$ cat src/rtl/multiplier.sv
`default_nettype none
// ============================================================================
// Module  : multiplier
// Brief   : Iterative shift-add integer multiplier, one multiplier bit per
//           cycle, with early exit once the remaining multiplier bits are zero.
// Revision: 1.0 - initial release
// ============================================================================
module multiplier #(
    parameter int WIDTH = 64
) (
    input  logic             clk,
    input  logic             reset,
    input  logic             mult_start,
    input  logic [WIDTH-1:0] mult_a,
    input  logic [WIDTH-1:0] mult_b,
    output logic             multiplier_done,
    output logic [WIDTH-1:0] mult_result,
    output logic             mult_busy
);

    localparam int CW = $clog2(WIDTH) + 1;

    localparam logic [1:0] S_IDLE = 2'd0;
    localparam logic [1:0] S_BUSY = 2'd1;
    localparam logic [1:0] S_DONE = 2'd2;

    localparam logic [CW-1:0] c_last_count = CW'(WIDTH - 1);

    logic [1:0]       r_state;
    logic [WIDTH-1:0] r_acc;
    logic [WIDTH-1:0] r_mcand;
    logic [WIDTH-1:0] r_mplr;
    logic [WIDTH-1:0] r_result;
    logic [CW-1:0]    r_count;

    logic [WIDTH-1:0] w_acc_next;
    logic             w_last_iter;

    assign w_acc_next  = r_mplr[0] ? (r_acc + r_mcand) : r_acc;
    // Stop once no set multiplier bits remain above the one consumed now.
    assign w_last_iter = ((r_mplr >> 1) == '0) || (r_count == c_last_count);

    always_ff @(posedge clk or posedge reset) begin
        if (reset) begin
            r_state  <= S_IDLE;
            r_acc    <= '0;
            r_mcand  <= '0;
            r_mplr   <= '0;
            r_result <= '0;
            r_count  <= '0;
        end else begin
            case (r_state)
                S_IDLE: begin
                    if (mult_start) begin
                        r_mcand <= mult_a;
                        r_mplr  <= mult_b;
                        r_acc   <= '0;
                        r_count <= '0;
                        r_state <= S_BUSY;
                    end
                end
                S_BUSY: begin
                    if (!mult_start) begin
                        r_state <= S_IDLE;
                    end else begin
                        r_acc   <= w_acc_next;
                        r_mcand <= r_mcand << 1;
                        r_mplr  <= r_mplr >> 1;
                        r_count <= r_count + 1'b1;
                        if (w_last_iter) begin
                            r_result <= w_acc_next;
                            r_state  <= S_DONE;
                        end
                    end
                end
                S_DONE: begin
                    r_state <= S_IDLE;
                end
                default: begin
                    r_state <= S_IDLE;
                end
            endcase
        end
    end

    assign multiplier_done = (r_state == S_DONE);
    assign mult_busy       = (r_state == S_BUSY);
    assign mult_result     = r_result;

endmodule
`default_nettype wire

$ cat config.mk
export PLATFORM = asap7
export DESIGN_NAME = multiplier
export DESIGN_NICKNAME = d
export VERILOG_FILES = /design/src/rtl/multiplier.sv
export SDC_FILE = /design/constraint.sdc
export NUM_CORES = 1
export LEC_CHECK = 0
export BUFFER_PORTS_ARGS = -buffer_cell BUFx2_ASAP7_75t_R
export CAP_MARGIN = 40
export CORE_MARGIN = 2.5
export CORE_UTILIZATION = 50
export CORNER = BC
export CTS_BUF_LIST = BUFx2_ASAP7_75t_R
export CTS_CLUSTER_SIZE = 28
export DETAILED_ROUTE_END_ITERATION = 8
export HOLD_SLACK_MARGIN = 5.0
export PLACE_DENSITY = 0.81
export SLEW_MARGIN = 0
export SYNTH_ARGS = -nofsm -noshare
export SYNTH_HDL_FRONTEND = slang
export SYNTH_SLANG_ARGS = --single-unit
$ cat constraint.sdc
# times in ps, capacitances in fF
create_clock -name clk -period 790 [get_ports clk]
set_input_delay 118.5 -clock clk [delete_from_list [all_inputs] [get_ports clk]]
set_output_delay 118.5 -clock clk [all_outputs]
set_load 0.5 [all_outputs]
==> flow_summary_export.csv, run 1 <==
group,metric,value,unit
logic_synthesis,seq_area_frac_synth,32.9,%
logic_synthesis,synth_common_cells,"DFFASRHQNx1, NAND2x1, BUFx2",
sta,fin_skew,10.3,ps
sta,setup_tns,0,ps
die,fp.dieH,29.7,µm
critical_path,required,852,ps
detailed_routing,wl_per_cell,2.59,µm
detailed_routing,dr.pass1.iters,4,
die,core_area,598,µm²
cts,cts_buffers,48,
finish,nFillCells,2935,
worst_hold_path,hold_path_class,"in -> async",
cts,cts_buffer_depth,3,
power,vdd_drop_max,2.32,mV
logic_synthesis,syn_area,305,µm²
detailed_routing,initialDrtViolationCount,586,
sta,hold_slack,37.6,ps
placed_design,dp_hpwl,5410,µm
sta,fmax,2580,MHz
sta,slew_headroom,30.2,%
logic_synthesis,synth_most_common_cell,"DFFASRHQNx1",
finish,multi_input_area,183,µm²
global_route,track_usage,9.36,%
critical_path,worstPathMaxFanout,83,
power,p_per_area,7980,nW/µm²
global_route,grt-ovfl-total,0,
critical_path,regToRegEndpoint,"mult_result[58]",
flow_run,cap_violations,0,
detailed_routing,drc_errors,0,
detailed_routing,num_vias,22800,
cts,cts_setup_buffers,0,
logic_synthesis,yosysTopAreaCell,"DFFASRHQNx1",
cts,clk_latency,82,ps
placed_design,place.gp.congestion,0.614,
die,dieArea,883,µm²
finish,instances_no_fill,2781,
logic_synthesis,yosys_register_bits,265,
logic_synthesis,synth_top_area_share,32.9,%
placed_design,place_area,325,µm²
die,std_cell_rows,90,
finish,finish.net_count,2700,
global_route,m2_usage,20.6,%
global_route,grt_pass1_vias,20200,
sta,final-max-slew-violation-count,0,
global_route,grt_pass1_wl,10900,µm
run_status,status,"finished, final reports clean",
sta,setup_viol,0,
sta,hold_viol,0,
logic_synthesis,synth_cells,2238,
critical_path,reg2reg_depth,8,
cts,clk_pin_slew_worst_paths,20,ps
global_route,busiest_layer,"M2",
die,start_util,51.0,%
critical_path,ff2ff_setup_slack,403,ps
power,leakage,186,nW
finish,seqCellArea,100,µm²
cts,cts.sinks,265,
critical_path,endpoint_kind,"flip-flop",
detailed_routing,routed_wl,7220,µm
sta,post-route-period-util,49.0,%
logic_synthesis,yosys_most_used_dff,"DFFASRHQNx1",
cts,cts_tree,"built",
finish,diodes,0,
global_route,use_m3,19.5,%
critical_path,critPathKind,"reg -> reg",
detailed_routing,viasPerCell,8.20,
sta,rsz0062_at_grt,"no",
global_route,use_m4,2.68,%
detailed_routing,drtAntennaViolNets,0,
critical_path,cp-start-kind,"flip-flop",
die,io_pins,197,
placed_design,dp.cells,2692,
placed_design,portBuffers,196,
logic_synthesis,syn_avg_cell_area,0.136,µm²
sta,worst_pin_slew,223,ps
finish,drive_above_1_share,37.7,%
cts,ctsResizeCount,0,
critical_path,r2r_start,"r_state[1]",
logic_synthesis,synth_area_leaders,"DFFASRHQNx1, NAND2x1, AOI21x1, OA211x2, XNOR2x2",
sta,finalCriticalPeriod,387,ps
finish,area_delta_synth_final,8.84,%
cts,cts_root_buf,"BUFx2",
finish,final_area,332,µm²
logic_synthesis,synth_cell_types,45,
die,die_w,29.7,µm
critical_path,cp.arrival,449,ps
cts,h-tree-depth,2,
logic_synthesis,synth_warnings,1,
cts,hold_buffers,0,
global_route,grt_max_degree,110,
logic_synthesis,async_reset_ff_share,100,%
==> cell usage in the layout (no fill, tap or decap), types with 66 or more instances in the layout <==
cell	Yosys	routed
DFFASRHQNx1	265	265
TIEHIx1	1	265
BUFx2	182	258
NAND2x1	225	223
INVx1	162	159
AOI21x1	159	159
OA211x2	158	158
AO21x1	147	147
AND2x2	134	133
XNOR2x2	99	99
XOR2x2	82	82
OAI21x1	66	66
==> layout make-up <==
type                            count  area share [%]
Multi-Input combinational cell   1606            54.9
Sequential cell                   265            30.2
Timing Repair Buffer              220            5.88
Tie cell                          265            3.49
Inverter                          162            2.15
Tap cell                          180            1.58
Clock buffer                       62            1.36
Clock inverter                     21           0.399
==> power by group <==
| part | total [mW] | switching [mW] | leakage (nW) | internal [mW] |
|---|---|---|---|---|
| combinational | 1.62 | 0.771 | 153 | 0.846 |
| sequential | 0.716 | 0.205 | 29.8 | 0.510 |
| clock | 0.317 | 0.205 | 3.50 | 0.112 |
| total | 2.65 | 1.18 | 186 | 1.47 |
==> critical path: stages, from the launching register on <==
cell and delay (ps):
DFFASRHQNx1 60, AND2x4 47, AND2x2 78, NAND2x2 29, INVx2 38, BUFx16f 34
AND3x1 21, AO21x1 18, AOI21x1 9
==> per-stage QoR <==
stage          setup slack [ps]  total power [mW]  utilization, %
5_1_grt                     382              2.73            55.5
3_5_place_dp                346              2.32            54.2
4_1_cts                     405              2.63            55.2
2_1_floorplan               167              2.19               -
6_report                    403              2.65            55.5
3_3_place_gp                331              2.29            53.9
==> registers in the layout (all words and copies together) (netlist names) <==
| register | flops |
|---|---|
| mult_result | 64 |
| r_acc | 64 |
| r_count | 7 |
| r_mcand | 64 |
| r_mplr | 64 |
| r_state | 2 |
==> cell families after synthesis <==
logic type,share of synthesized area (%)
AOI/OAI and AO/OA,28.2
xor gates and xnor gates,10.1
adders and majority gates,1.74
buffers and inverters,7.37
DFF,32.9
other,0.0143
and+or+nand+nor,19.7
==> worst max path at each step <==
stage	start	to	slack (ps)
2_1_floorplan	reset	mult_result[0]	167
3_3_place_gp	mult_start	mult_result[58]	331
3_5_place_dp	mult_start	mult_result[58]	346
4_1_cts	r_state[1]	mult_result[58]	405
5_1_grt	r_state[1]	mult_result[58]	382
6_report	r_state[1]	mult_result[58]	403
==> layer usage <==
layer,routed length (µm),vias up
M7,0,-
M4,848,250
M3,3630,1593
M6,3,0
M1,-,8132
M5,305,6
M2,2430,12800
Note: power is estimated with default switching activity, not from simulation.
==> inputs of run 2 (changes only) <==
==> constraint.sdc (replaced) <==
# times in ps, capacitances in fF
create_clock -name clk -period 390 [get_ports clk]
set_input_delay 58.5 -clock clk [delete_from_list [all_inputs] [get_ports clk]]
set_output_delay 58.5 -clock clk [all_outputs]
set_load 0.5 [all_outputs]
==> run 2 against run 1 <==
  * Sequential power up 98%
  * Register-to-register slack worse by 380 ps
  * Worst hold slack worse by 26 ps
  * Critical path depth up 3
  * Via count up 5.3%
  * Utilization up 2.5 points
  * Maximum frequency up 5.1%
  * Final cell count up 7.7%
  * Critical endpoint is now mult_result[60]
==> flow_summary_export.csv, run 2 (synthesized netlist as in run 1, its figures left out) <==
group,metric,value,unit
finish,area_delta_synth_final,13.7,%
detailed_routing,num_vias,24000,
die,start_util,51.0,%
critical_path,required,461,ps
power,vdd_drop_max,4.75,mV
placed_design,place_area,326,µm²
global_route,track_usage,9.92,%
cts,cts_setup_buffers,0,
finish,multi_input_area,183,µm²
cts,cts_buffer_depth,3,
sta,fmax,2710,MHz
sta,slew_headroom,14.3,%
finish,drive_above_1_share,42.4,%
cts,h-tree-depth,2,
finish,layout_common_cells,"BUFx2, DFFASRHQNx1, TIEHIx1",
cts,clk_latency,84,ps
critical_path,reg2reg_depth,11,
critical_path,cp-start-kind,"flip-flop",
power,switching_power,2.39,mW
sta,final-max-slew-violation-count,0,
critical_path,cpLargestDelayFamily,"simple AND/OR/NAND/NOR gates",
die,dieArea,883,µm²
finish,diodes,0,
detailed_routing,dr.pass1.iters,4,
sta,setup_viol,0,
detailed_routing,viasPerCell,8.01,
die,core_area,598,µm²
critical_path,worstPathMaxFanout,24,
placed_design,dp_hpwl,5670,µm
detailed_routing,wl_per_cell,2.58,µm
finish,finish.net_count,2920,
sta,rsz0062_at_grt,"no",
cts,cts_buffers,47,
finish,final_common_cell,"BUFx2",
flow_run,cap_violations,0,
power,comb_power_share,62.1,%
critical_path,crit_chain,"AND4x1, AND5x1, AND5x1, AND4x1, AO21x1, NAND2x2, INVx2, BUFx3, NAND2x1, AO21x1, OA211x2",
critical_path,critPathBufInv,2,
cts,cts_root_buf,"BUFx2",
critical_path,r2r_start,"r_mplr[41]",
detailed_routing,routed_wl,7740,µm
die,die_w,29.7,µm
detailed_routing,initialDrtViolationCount,555,
cts,clk_pin_slew_worst_paths,20,ps
critical_path,critPathKind,"reg -> reg",
power,clkPwrFrac,11.6,%
sta,hold_viol,0,
die,fp.dieH,29.7,µm
worst_hold_path,hold_depth,5,
placed_design,place.gp.congestion,0.635,
placed_design,portBuffers,196,
sta,setup_tns,0,ps
die,std_cell_rows,90,
critical_path,path_depth,11,
detailed_routing,drc_errors,0,
global_route,grt_pass1_wl,11500,µm
worst_hold_path,min_from,"mult_a[22]",
finish,seqCellArea,100,µm²
cts,cts.sinks,265,
critical_path,endpoint_kind,"flip-flop",
critical_path,slowest_delay,50,ps
power,p_sw_share,44.2,%
global_route,grt_pass1_vias,20900,
worst_hold_path,hold_path_class,"in -> reg",
critical_path,cp.arrival,439,ps
cts,cts_tree,"built",
run_status,status,"finished, final reports clean",
power,p_per_area,15600,nW/µm²
critical_path,ff2ff_setup_slack,22,ps
power,intPower,3.02,mW
sta,finalCriticalPeriod,368,ps
critical_path,crit_path_top_delay_cell,"DFFASRHQNx1",
worst_hold_path,hold_path_end,"r_mcand[22]",
finish,final_area,347,µm²
detailed_routing,drtAntennaViolNets,0,
die,io_pins,197,
global_route,grt-ovfl-total,0,
global_route,grt_max_degree,110,
placed_design,dp.cells,2722,
sta,fin_skew,11.1,ps
sta,post-route-period-util,94.4,%
critical_path,regToRegEndpoint,"mult_result[60]",
power,leakage,195,nW
power,p_seq_share,26.2,%
sta,worst_pin_slew,274,ps
finish,instances_no_fill,2995,
finish,nFillCells,2861,
==> run 2: cell types whose count changed in the layout (fill, tap and decap cells not counted) <==
cell and change:
INVx3 -1, INVx5 +2, BUFx16f -7, BUFx10 -1, INVx4 -2, BUFx2 +197
INVx2 -10, BUFx3 +31, BUFx6f +4, CKINVDCx5p33 +1
==> run 2: final cells by class <==
cell class,count,share of cell area (%)
multi-input cells,1606,52.6
clock buffers,65,1.36
well taps,180,1.51
repair buffers,441,9.94
clock inverters,11,0.286
inverters,162,2.07
tie cells,265,3.34
flip-flops and latches,265,28.9
==> run 2: worst register-to-register path, stage delays in order, from the launching register on <==
cell,delay (ps)
DFFASRHQNx1,50
AND4x1,25
AND5x1,30
AND5x1,31
AND4x1,25
AO21x1,36
NAND2x2,37
INVx2,32
BUFx3,35
NAND2x1,15
AO21x1,17
OA211x2,25
==> run 2: through the flow <==
| step | utilization [%] | hold WS (ps) | setup WS [ps] | power (mW) |
|---|---|---|---|---|
| final | 58.0 | 11.8 | 21.7 | 5.42 |
| after global routing | 58.0 | 5.18 | 7.73 | 5.58 |
| after CTS | 57.1 | 5.73 | 23.2 | 5.36 |
| after detailed placement | 54.6 | 40.9 | 34.0 | 4.71 |
| after global placement | 54.4 | 40.3 | 38.4 | 4.67 |
| after floorplan | - | 39.0 | 53.4 | 4.44 |
==> run 2: layer usage <==
layer	up-vias	part of all wire [%]	global-route usage (%)	wire length, µm
M7	-	0	0	0
M6	0	0.065	0	5
M5	2	4.3	2.81	331
M4	275	13	3.03	1040
M3	1963	49	20.4	3830
M2	13200	33	22.1	2530
M1	8563	-	-	-
==> run 2: timing repair <==
action / 4_1_cts / 5_1_grt
resized for setup: 0 / 0
hold buffers: 131 / 63
hold endpoints to repair: 147 / 73
==> run 2: power groups by stage <==
stage                     sequential [mW]  combinational (mW)  clock (mW)
after floorplan                      1.17                3.26           0
after global placement               1.43                3.24           0
after detailed placement             1.44                3.27           0
after CTS                            1.42                3.31       0.632
after global routing                 1.44                3.47       0.673
final                                1.42                3.36       0.630
==> run 2: worst max-delay path by stage <==
stage | startpoint | slack [ps] | endpoint
after floorplan | r_acc[0] | 53 | r_acc[56]
after global placement | r_mcand[1] | 38 | mult_result[38]
after detailed placement | r_mcand[1] | 34 | mult_result[42]
after CTS | r_mplr[41] | 23 | mult_result[60]
after global routing | r_mplr[42] | 8 | mult_result[60]
final | r_mplr[41] | 22 | mult_result[60]
==> inputs of run 3 (changes only) <==
--- a/config.mk
+++ b/config.mk
@@ -8,13 +8,13 @@
 export BUFFER_PORTS_ARGS = -buffer_cell BUFx2_ASAP7_75t_R
 export CAP_MARGIN = 40
 export CORE_MARGIN = 2.5
-export CORE_UTILIZATION = 50
+export CORE_UTILIZATION = 45
 export CORNER = BC
 export CTS_BUF_LIST = BUFx2_ASAP7_75t_R
 export CTS_CLUSTER_SIZE = 28
 export DETAILED_ROUTE_END_ITERATION = 8
 export HOLD_SLACK_MARGIN = 5.0
-export PLACE_DENSITY = 0.81
+export PLACE_DENSITY = 0.76
 export SLEW_MARGIN = 0
 export SYNTH_ARGS = -nofsm -noshare
 export SYNTH_HDL_FRONTEND = slang
==> run 3 against run 2 <==
  * Worst hold slack improved by 3.2 ps
  * Largest cell class unchanged
  * Routed wire length decreased by 1.2%
  * Register-to-register slack got worse by 2 ps
  * Worst setup slack got worse by 2.4 ps
  * Non-clock buffer count decreased by 67
  * Largest power group unchanged
  * Utilization decreased by 6.4 points
  * Final cell count about the same
  * Count of clock-buffer cells in the layout decreased by 1
==> flow_summary_export.csv, run 3 (synthesized netlist as in run 1, its figures left out) <==
group,metric,value,unit
run_status,status,"finished, final reports clean",
global_route,track_usage,9.19,%
cts,clk_latency,80,ps
finish,area_delta_synth_final,12.6,%
sta,rsz0062_at_grt,"no",
sta,post-route-period-util,95.1,%
cts,clk_pin_slew_worst_paths,21,ps
critical_path,regToRegEndpoint,"mult_result[42]",
detailed_routing,routed_wl,7650,µm
sta,setup_viol,0,
die,std_cell_rows,95,
cts,cts_root_buf,"BUFx2",
critical_path,ff2ff_setup_slack,19,ps
sta,setup_tns,0,ps
die,fp.dieH,31.0,µm
placed_design,place.gp.congestion,0.606,
power,leakage,191,nW
critical_path,worstPathMaxFanout,5,
global_route,grt_pass1_vias,21200,
power,vdd_drop_max,5.79,mV
global_route,grt_max_degree,279,
detailed_routing,drc_errors,0,
die,core_area,666,µm²
finish,diodes,0,
die,io_pins,197,
critical_path,slowest_delay,56,ps
cts,cts_setup_buffers,0,
critical_path,r2r_start,"r_mcand[1]",
sta,hold_viol,0,
sta,setup_slack,19.3,ps
finish,final_common_cell,"BUFx2",
cts,h-tree-depth,2,
critical_path,path_depth,12,
worst_hold_path,hold_path_class,"in -> reg",
critical_path,reg2reg_depth,12,
critical_path,startpoint,"r_mcand[1]",
critical_path,crit_chain,"INVx1, FAx1, OA211x2, OR5x1, AOI21x1, OA211x2, NOR2x1, OA211x2, XOR2x2, NAND2x1, XOR2x2, AO21x1",
sta,worst_pin_slew,311,ps
power,clkPwrFrac,11.9,%
die,die_w,31.0,µm
sta,finalCriticalPeriod,371,ps
die,start_util,45.8,%
placed_design,dpl_worst_slack,30.8,ps
finish,drive_above_1_share,41.2,%
sta,slew_headroom,2.91,%
cts,cts_buffer_depth,3,
critical_path,critPathKind,"reg -> reg",
power,p_seq_share,26.3,%
critical_path,cp-start-kind,"flip-flop",
power,p_sw_share,44.4,%
critical_path,cp-endpoint,"mult_result[42]",
global_route,grt_pass1_wl,11600,µm
placed_design,dp_hpwl,5690,µm
cts,cts_tree,"built",
power,p_per_area,15800,nW/µm²
critical_path,crit_path_top_delay_cell,"DFFASRHQNx1",
detailed_routing,drtAntennaViolNets,0,
sta,final-max-slew-violation-count,0,
critical_path,required,451,ps
detailed_routing,num_vias,23400,
finish,layout_common_cells,"BUFx2, DFFASRHQNx1, TIEHIx1",
flow_run,cap_violations,0,
finish,finish.net_count,2854,
power,switching_power,2.41,mW
die,dieArea,964,µm²
critical_path,cpLargestDelayFamily,"compound AO/OA/AOI/OAI gates",
critical_path,critPathBufInv,1,
finish,instances_no_fill,2997,
cts,cts_buffers,48,
detailed_routing,wl_per_cell,2.55,µm
detailed_routing,initialDrtViolationCount,560,
critical_path,cp.arrival,431,ps
detailed_routing,dr.pass1.iters,5,
power,intPower,3.01,mW
critical_path,endpoint_kind,"flip-flop",
placed_design,portBuffers,196,
placed_design,dp.cells,2775,
sta,fin_skew,8.56,ps
power,comb_power_share,61.8,%
sta,fmax,2700,MHz
critical_path,cp_common_cell,"OA211x2",
global_route,grt-ovfl-total,0,
detailed_routing,viasPerCell,7.82,
cts,cts.sinks,265,
==> run 3: changes by cell type in the layout (fill, tap and decap cells not counted), sizes merged <==
cell / change
BUF: -68
INV: +13
CKINVDC: -1
==> run 3: power groups by stage <==
stage	Combinational, mW	Clock [mW]	Sequential, mW
floorplan	3.26	0	1.17
global placement	3.25	0	1.43
detailed placement	3.28	0	1.44
CTS	3.32	0.655	1.42
global route	3.45	0.694	1.44
finish	3.35	0.647	1.42
==> run 3: worst min-delay path by stage <==
| stage | slack (ps) | cells past startpoint | endpoint | from |
|---|---|---|---|---|
| 5_1_grt | 6 | 5 | r_mplr[27] | mult_b[27] |
| 3_5_place_dp | 41 | 1 | r_mplr[54] | r_mplr[54] |
| 6_report | 15 | 5 | r_mcand[49] | mult_a[49] |
| 3_3_place_gp | 41 | 1 | r_mplr[52] | r_mplr[52] |
| 2_1_floorplan | 39 | 1 | r_mplr[13] | r_mplr[13] |
| 4_1_cts | 6 | 4 | r_mplr[63] | mult_b[63] |
==> run 3: layout make-up <==
cell class	instances	area [µm²]
clock buffer	64	4.67
clock inverter	23	1.40
fill	3321	322
inverter	162	7.17
multi-input combinational	1606	183
sequential	265	100
tap	238	6.94
tie	265	11.6
timing repair buffer	374	29.2
==> run 3: worst register-to-register path, stage delays in order (launching register included) <==
cell,delay (ps)
DFFASRHQNx1,56
INVx1,19
FAx1,26
OA211x2,38
OR5x1,45
AOI21x1,20
OA211x2,26
NOR2x1,16
OA211x2,27
XOR2x2,20
NAND2x1,14
XOR2x2,33
AO21x1,13
==> run 3: per-stage QoR <==
stage	total power, mW	hold WS (ps)	utilization (%)	area [µm²]
6_report	5.42	15.0	51.6	344
3_5_place_dp	4.72	40.8	49.2	328
3_3_place_gp	4.68	40.5	49.2	328
4_1_cts	5.39	6.38	51.5	343
5_1_grt	5.59	5.67	51.6	344
2_1_floorplan	4.44	39.0	-	317
==> run 3: routing by layer <==
metal | global-route usage, % | vias to the layer above | wire, µm
M1 | - | 8442 | -
M2 | 20.6 | 13200 | 2710
M3 | 19.1 | 1594 | 3780
M4 | 2.52 | 213 | 873
M5 | 2.36 | 2 | 285
M6 | 0 | 0 | 1
M7 | 0 | - | 0
==> run 3: repair_timing <==
item,in CTS,in global routing
endpoints found under the hold margin,192,3
gates resized for setup,0,0
hold buffers,130,3
